--- src/rtl/alu_pkg.sv ---
// Shared ALU definitions: operand/opcode widths, legal opcodes, loader FSM states.
// Latency: n/a (types and constants only).  Backpressure: n/a.
package alu_pkg;

    localparam int DATA_W_DEF = 8;
    localparam int OP_W_DEF   = 6;

    localparam logic [OP_W_DEF-1:0] OP_ADD = 6'b100000;
    localparam logic [OP_W_DEF-1:0] OP_SUB = 6'b100010;
    localparam logic [OP_W_DEF-1:0] OP_AND = 6'b100100;
    localparam logic [OP_W_DEF-1:0] OP_OR  = 6'b100101;
    localparam logic [OP_W_DEF-1:0] OP_XOR = 6'b100110;
    localparam logic [OP_W_DEF-1:0] OP_NOR = 6'b100111;
    localparam logic [OP_W_DEF-1:0] OP_SRA = 6'b000011;
    localparam logic [OP_W_DEF-1:0] OP_SRL = 6'b000010;

    typedef enum logic [1:0] {
        LOAD_A  = 2'd0,
        LOAD_B  = 2'd1,
        LOAD_OP = 2'd2,
        READY   = 2'd3
    } loader_state_e;

    function automatic logic is_legal_op(input logic [OP_W_DEF-1:0] op);
        case (op)
            OP_ADD, OP_SUB, OP_AND, OP_OR,
            OP_XOR, OP_NOR, OP_SRA, OP_SRL: is_legal_op = 1'b1;
            default:                        is_legal_op = 1'b0;
        endcase
    endfunction

endpackage

--- src/rtl/alu_input_loader_btn_conditioner.sv ---
// Button conditioner: 2-flop sync, optional debounce (ALU_LOADER_DEBOUNCE_EN), rising-edge pulse.
// Latency: pulse 2 edges after raw rises (+DEBOUNCE_CYCLES when debounced).  Backpressure: none.
module btn_conditioner #(
    parameter int DEBOUNCE_CYCLES = 4
) (
    input  logic clk,
    input  logic rst_n,
    input  logic raw,
    output logic pulse
);

    logic [1:0] sync_q;
    logic       level;
    logic       level_q;

    always_ff @(posedge clk or negedge rst_n) begin
        if (!rst_n) begin
            sync_q <= 2'b00;
        end else begin
            sync_q <= {sync_q[0], raw};
        end
    end

`ifdef ALU_LOADER_DEBOUNCE_EN
    localparam int CNT_W = (DEBOUNCE_CYCLES > 1) ? $clog2(DEBOUNCE_CYCLES + 1) : 1;

    logic [CNT_W-1:0] cnt_q;
    logic             stable_q;

    // Any sample equal to the accepted level restarts the run of new-level samples.
    always_ff @(posedge clk or negedge rst_n) begin
        if (!rst_n) begin
            cnt_q    <= '0;
            stable_q <= 1'b0;
        end else if (sync_q[1] == stable_q) begin
            cnt_q <= '0;
        end else if (cnt_q >= CNT_W'(DEBOUNCE_CYCLES - 1)) begin
            cnt_q    <= '0;
            stable_q <= sync_q[1];
        end else begin
            cnt_q <= cnt_q + CNT_W'(1);
        end
    end

    assign level = stable_q;
`else
    assign level = sync_q[1];

    if (DEBOUNCE_CYCLES < 0) begin : g_no_debounce
    end
`endif

    always_ff @(posedge clk or negedge rst_n) begin
        if (!rst_n) begin
            level_q <= 1'b0;
        end else begin
            level_q <= level;
        end
    end

    assign pulse = level & ~level_q;

endmodule

--- src/rtl/alu_input_loader.sv ---
// Loads num1, num2, opcode from switches on button presses; ALU_LOADER_DEBOUNCE_EN adds debounce.
// Latency: outputs update 3 edges after btn_load rises (+DEBOUNCE_CYCLES if debounced).  Backpressure: none.
module alu_input_loader
    import alu_pkg::*;
#(
    parameter int DATA_W          = DATA_W_DEF,
    parameter int OP_W            = OP_W_DEF,
    parameter int DEBOUNCE_CYCLES = 4
) (
    input  logic              clk,
    input  logic              rst_n,
    input  logic [DATA_W-1:0] sw,
    input  logic              btn_load,
    input  logic              btn_clear,
    output logic [DATA_W-1:0] num1,
    output logic [DATA_W-1:0] num2,
    output logic [OP_W-1:0]   opcode,
    output logic              valid,
    output logic              op_err,
    output logic [1:0]        state
);

    logic          load_evt;
    logic          clear_evt;
    loader_state_e state_q;

    btn_conditioner #(.DEBOUNCE_CYCLES(DEBOUNCE_CYCLES)) u_cond_load (
        .clk   (clk),
        .rst_n (rst_n),
        .raw   (btn_load),
        .pulse (load_evt)
    );

    btn_conditioner #(.DEBOUNCE_CYCLES(DEBOUNCE_CYCLES)) u_cond_clear (
        .clk   (clk),
        .rst_n (rst_n),
        .raw   (btn_clear),
        .pulse (clear_evt)
    );

    always_ff @(posedge clk or negedge rst_n) begin
        if (!rst_n) begin
            num1    <= '0;
            num2    <= '0;
            opcode  <= '0;
            valid   <= 1'b0;
            op_err  <= 1'b0;
            state_q <= LOAD_A;
        end else begin
            op_err <= 1'b0;
            // Clear wins over a load event arriving on the same edge.
            if (clear_evt) begin
                num1    <= '0;
                num2    <= '0;
                opcode  <= '0;
                valid   <= 1'b0;
                state_q <= LOAD_A;
            end else if (load_evt) begin
                case (state_q)
                    LOAD_A: begin
                        num1    <= sw;
                        state_q <= LOAD_B;
                    end
                    LOAD_B: begin
                        num2    <= sw;
                        state_q <= LOAD_OP;
                    end
                    LOAD_OP: begin
                        if (is_legal_op(sw[OP_W-1:0])) begin
                            opcode  <= sw[OP_W-1:0];
                            valid   <= 1'b1;
                            state_q <= READY;
                        end else begin
                            op_err <= 1'b1;
                        end
                    end
                    READY: begin
                        num1    <= sw;
                        valid   <= 1'b0;
                        state_q <= LOAD_B;
                    end
                    default: begin
                        valid   <= 1'b0;
                        state_q <= LOAD_A;
                    end
                endcase
            end
        end
    end

    assign state = state_q;

endmodule
--- config.mk ---
export PLATFORM = asap7
export DESIGN_NAME = alu_input_loader
export DESIGN_NICKNAME = d
export VERILOG_FILES = /design/src/rtl/alu_pkg.sv /design/src/rtl/alu_input_loader_btn_conditioner.sv /design/src/rtl/alu_input_loader.sv
export SDC_FILE = /design/constraint.sdc
export NUM_CORES = 1
export LEC_CHECK = 0
export BUFFER_PORTS_ARGS = -buffer_cell BUFx2_ASAP7_75t_R
export CAP_MARGIN = 20
export CORE_ASPECT_RATIO = 0.9
export CORE_MARGIN = 1
export CORE_UTILIZATION = 45
export CORNER = TC
export CTS_CLUSTER_SIZE = 24
export DETAILED_ROUTE_END_ITERATION = 7
export GPL_TIMING_DRIVEN = 0
export PLACE_DENSITY = 0.7
export REMOVE_ABC_BUFFERS = 1
export SLEW_MARGIN = 20
export SYNTH_ARGS = -nofsm -noshare
export SYNTH_HDL_FRONTEND = slang
export SYNTH_SLANG_ARGS = --single-unit
--- constraint.sdc ---
# times in ps, capacitances in fF
create_clock -name clk -period 300 [get_ports clk]
set_clock_uncertainty 10 [all_clocks]
set_input_delay 75 -clock clk [delete_from_list [all_inputs] [get_ports clk]]
set_output_delay 75 -clock clk [all_outputs]
set_load 10 [all_outputs]
* Word-level counts from Yosys, hierarchy flattened
Cells that the tools add are included.
Word-level totals: register bits 32, latch bits 0, bits in writable memories 0, memory bits (read-only) 0, input port bits 12, output and inout bits 26, word-level logic and storage cells 66, memories kept 0
Operators by class: add/sub/neg operators 0, multipliers 0, divide/modulo/power cells 0, order comparisons 0, eq/ne operators 12, shift-type cells 0, mux-type cells 26, bitwise gates (word level) 4, reduce and logical (&&, ||, !) cells 14
Operators with widths (number):
- $mux W8 | 6
- $eq A6 B6 Y1 const B | 6
- $mux W6 | 4
- $eq A6 B2 Y1 const B | 2
- $mux W1 | 11
- $reduce_bool A2 Y1 | 5
- $reduce_or A8 Y1 | 1
- $mux W2 | 3
- $pmux W2 S3 | 1
- $reduce_and A2 Y1 | 3
- $reduce_and A3 Y1 | 2
- $eq A2 B2 Y1 const B | 2
- $ne A3 B3 Y1 const B | 1
- $reduce_bool A3 Y1 | 1
- $and A1 B1 Y1 | 2
- $eq A2 B1 Y1 const B | 1
- $logic_not A2 Y1 | 1
- $not A1 Y1 | 2
- $pmux W1 S2 | 1
- $reduce_or A2 Y1 | 1

* Depth between registers and ports, before layout
depth after elaboration 10, mapped depth 6, gate-level depth less buffers 5

* By module
A second synthesis with hierarchy kept.
Unflattened totals: cell total of the unflattened synthesis 146, area total of the unflattened synthesis 21.841 um^2
By module, submodules not included:
- alu_input_loader | times used 1, cells each 132, area an instance 18.925 um^2, seq. area each 9.856 um^2
- btn_conditioner | times used 2, cells each 7, area an instance 1.458 um^2, seq. area each 1.137 um^2

* Worst setup path before layout
Ideal clock, no wire load.
kind register to register, from reg state_q[1], in the netlist state[1], to reg num2[0], setup time 19.3 ps, data arrival time 225.6 ps, required time 270.7 ps, setup slack 45.1 ps, stages on the path, launching flop included 6, path buffers 0, clock period less this slack 254.9 ps, path through DFFASRHQNx1 INVx3 OR4x1 NAND2x2 AND3x1 AO21x2
Between the ends: longest elaborated chain between the ends 3
Ends and longest elaborated chain:
- start: declaration | line alu_input_loader.sv:25 | loader_state_e state_q;
- start signal: assignment | line alu_input_loader.sv:48 | state_q <= LOAD_A;
- start signal: assignment | line alu_input_loader.sv:57 | state_q <= LOAD_A;
- start signal: assignment | line alu_input_loader.sv:62 | state_q <= LOAD_B;
- $eq A2 B1 Y1 | line alu_input_loader.sv:59 | case (state_q)
- $reduce_bool A2 Y1 (no source line)
- $reduce_and A2 Y1 (no source line)
- end signal: assignment | line alu_input_loader.sv:65 | num2 <= sw;
- end: declaration | line alu_input_loader.sv:16 | output logic [DATA_W-1:0] num2,
Every way passes these cells. A chain may end at the register's enable or synchronous reset.

* Final worst setup path
from reg state_q[0], in the netlist state[0], to out state[0]
RTL lines:
- end: declaration | line alu_input_loader.sv:20 | output logic [1:0] state
No word-level cell between the ends.

==> impl_metrics.yaml <==
synth:
  synthTopCellsByArea: "DFFASRHQNx1, AND3x1, INVx1"
  synthAdderAreaFrac_pct: 0
  synth_compound_gate_area_share_pct: 15.0
  ys_ff_latch: 32
  synth_cell_type_count: 24
  netlist_top_cells_count: "DFFASRHQNx1, INVx1, AND3x1"
  synth-xor-area-share_pct: 0.842
  syn_area_per_cell_sq_um: 0.151
  yosysSeqAreaShare_pct: 58.4
  synth_top_area_cell: "DFFASRHQNx1"
  synth_top_area_share_pct: 58.4
  ys_warn_count: 1
  async_flop_share_pct: 100
  syn-cell-area_sq_um: 20.8
  synth_ff_type: "DFFASRHQNx1"
  synth-simple-area-share_pct: 16.2
  syn_inst: 138
  synth_comb_area_leader: "simple AND/OR/NAND/NOR gates"
  post-synth-top-count-cell: "DFFASRHQNx1"
clocking:
  cts-buffers-inserted: 5
  postCtsHoldBufs: 0
  cts.sinks: 32
  clkLatencyLatePin_ps: 51
  clock-root-buffer: "BUFx2"
  post_cts_resized: 0
  tritoncts: "built"
  clk_path_buf_depth: 2
  htreeDepth: 2
  clkSlewWorstSetupHoldPaths_ps: 30
  postCtsSetupBuffers: 0
timing:
  worstMarginPinSlew_ps: 133
  setup_viol: 0
  max_slew_margin_pct: 58.5
  rsz0062_at_grt: "false"
  hold_viol: 0
  setup_tns_ps: 0
  slew_violations: 0
  setup_slack_ps: 19.7
  fmax_mhz: 3570
  fin_crit_sh_pct: 93.4
  finalCriticalPeriod_ps: 280
routing:
  drcViolationCount: 0
  first_pass_iters: 3
  wl_m4_um: 31
  route.m3.wl_um: 178
  m2Wirelength_um: 135
  wirelength_um: 371
  drt_iter0_drc: 29
  top_layer: "M5"
  vias_per_cell: 5.28
  detail_route.wl_per_cell_um: 1.44
  ant_nets: 0
  vias: 1363
hold_path:
  hold_path_depth: 1
  hold_path.class: "in2reg"
  worst_hold_startpoint: "btn_load"
  holdPathEnd: "u_cond_load.sync_q[0]"
critical_path:
  r2r_end: "num1[1]"
  setup.worst_path.class: "reg2out"
  cp-start-kind: "flip-flop"
  rr_startpoint: "state[0]"
  cp-end-kind: "output port"
  arrival_ps: 195
  critPathMaxFanout: 5
  crit_required_ps: 215
  reg2reg_depth: 5
  r2r_setup_slack_ps: 27
final_layout:
  seqCellArea_sq_um: 12.1
  syn_to_final_growth_pct: 28.8
  finalNonFillerCells: 258
  nNetsFinal: 223
  drive_above_1_share_pct: 34.9
  fillCellCount: 237
  multi_input_area_sq_um: 6.66
  diodes: 0
  final_util_pct: 60.4
die:
  rows: 23
  die_x_um: 9.16
  io_pins: 38
  core_sq_um: 44.3
  dieArea_sq_um: 77.4
  start_util_pct: 46.9
  die_y_um: 8.45
global_route:
  grt_usage_pct: 6.42
  grt_pass1_vias: 1370
  grt_pass1_wl_um: 611
  grt_max_degree: 33
  grt-ovfl-total: 0
pwr:
  powerDensity_nw_per_um2: 12000
  leakage_nw: 17.2
  ir_drop_mv: 4.62
placement:
  numPortBuffers: 37
  dp.cells: 248
  pre_cts_ws_ps: 43.2
  hpwl_um: 287
  gp_congestion: 0.518
outcome:
  status: "finished, final reports clean"
flow_run:
  drv_cap: 0
## cell usage in the layout, fill, tap and decap left out, drive strengths merged
cell type / n
AO21: 19
NAND2: 3
BUF: 46
AO22: 4
OR2: 4
NOR2: 1
AO32: 1
INV: 35
TIEHI: 32
OR3: 2
AOI211: 1
OAI21: 3
AOI21: 1
AND2: 5
OR4: 1
DFFASRHQN: 32
XNOR2: 1
AND3: 21
## sequential cells by signal, indices dropped and copies added (netlist names)
name	count
num2	8
u_cond_clear.level_q	1
u_cond_clear.sync_q	2
num1	8
u_cond_load.level_q	1
op_err	1
valid	1
opcode	6
state	2
u_cond_load.sync_q	2
## layout make-up
cell class	instances	area share (%)
sequential	32	45.3
timing repair buffer	39	10.7
inverter	34	5.83
tie	32	5.23
tap	46	5.01
multi-input combinational	67	24.9
clock inverter	1	0.272
clock buffer	7	2.67
## cells by family (layout without fill, tap and decap cells)
family,Yosys count,in the layout
flops,32,32
xor+xnor,1,1
other cells,1,32
simple gates,37,37
compound gates,29,29
buf+inv,38,81
## metal layers
metal	vias up	track usage, %
M1	547	-
M2	705	12.7
M3	78	12.7
M4	33	2.85
M5	0	3.47
M6	0	0
M7	-	0
## worst max path at each step
| stage | end | depth (start not counted) | from | slack (ps) |
|---|---|---|---|---|
| 2_1_floorplan | num2[0] | 5 | state[1] | 44 |
| 3_3_place_gp | opcode[0] | 6 | sw[1] | 48 |
| 3_5_place_dp | num1[1] | 4 | state[0] | 43 |
| 4_1_cts | state[0] | 2 | state[0] | 6 |
| 5_1_grt | state[0] | 2 | state[0] | 10 |
| 6_report | state[0] | 2 | state[0] | 20 |
## where the power goes
| group | internal [mW] | switching [mW] | leakage, nW | total, mW |
|---|---|---|---|---|
| sequential | 0.111 | 0.00714 | 5.18 | 0.118 |
| combinational | 0.0350 | 0.0863 | 11.2 | 0.121 |
| clock | 0.0404 | 0.0423 | 0.895 | 0.0827 |
## stage by stage
| stage | hold slack, ps | power, mW | cell area [sq um] |
|---|---|---|---|
| finish | 10.2 | 0.322 | 26.8 |
| global route | 5.21 | 0.333 | 26.8 |
| CTS | 8.87 | 0.322 | 26.6 |
| detailed placement | 37.9 | 0.241 | 25.8 |
| global placement | 37.1 | 0.239 | 25.8 |
| floorplan | 36.6 | 0.213 | 21.8 |
## worst max-delay path, stage by stage (launching register included)
cell and delay (ps):
DFFASRHQNx1 83, INVx2 19, BUFx2 40
Power figures use the tool's default switching activity.
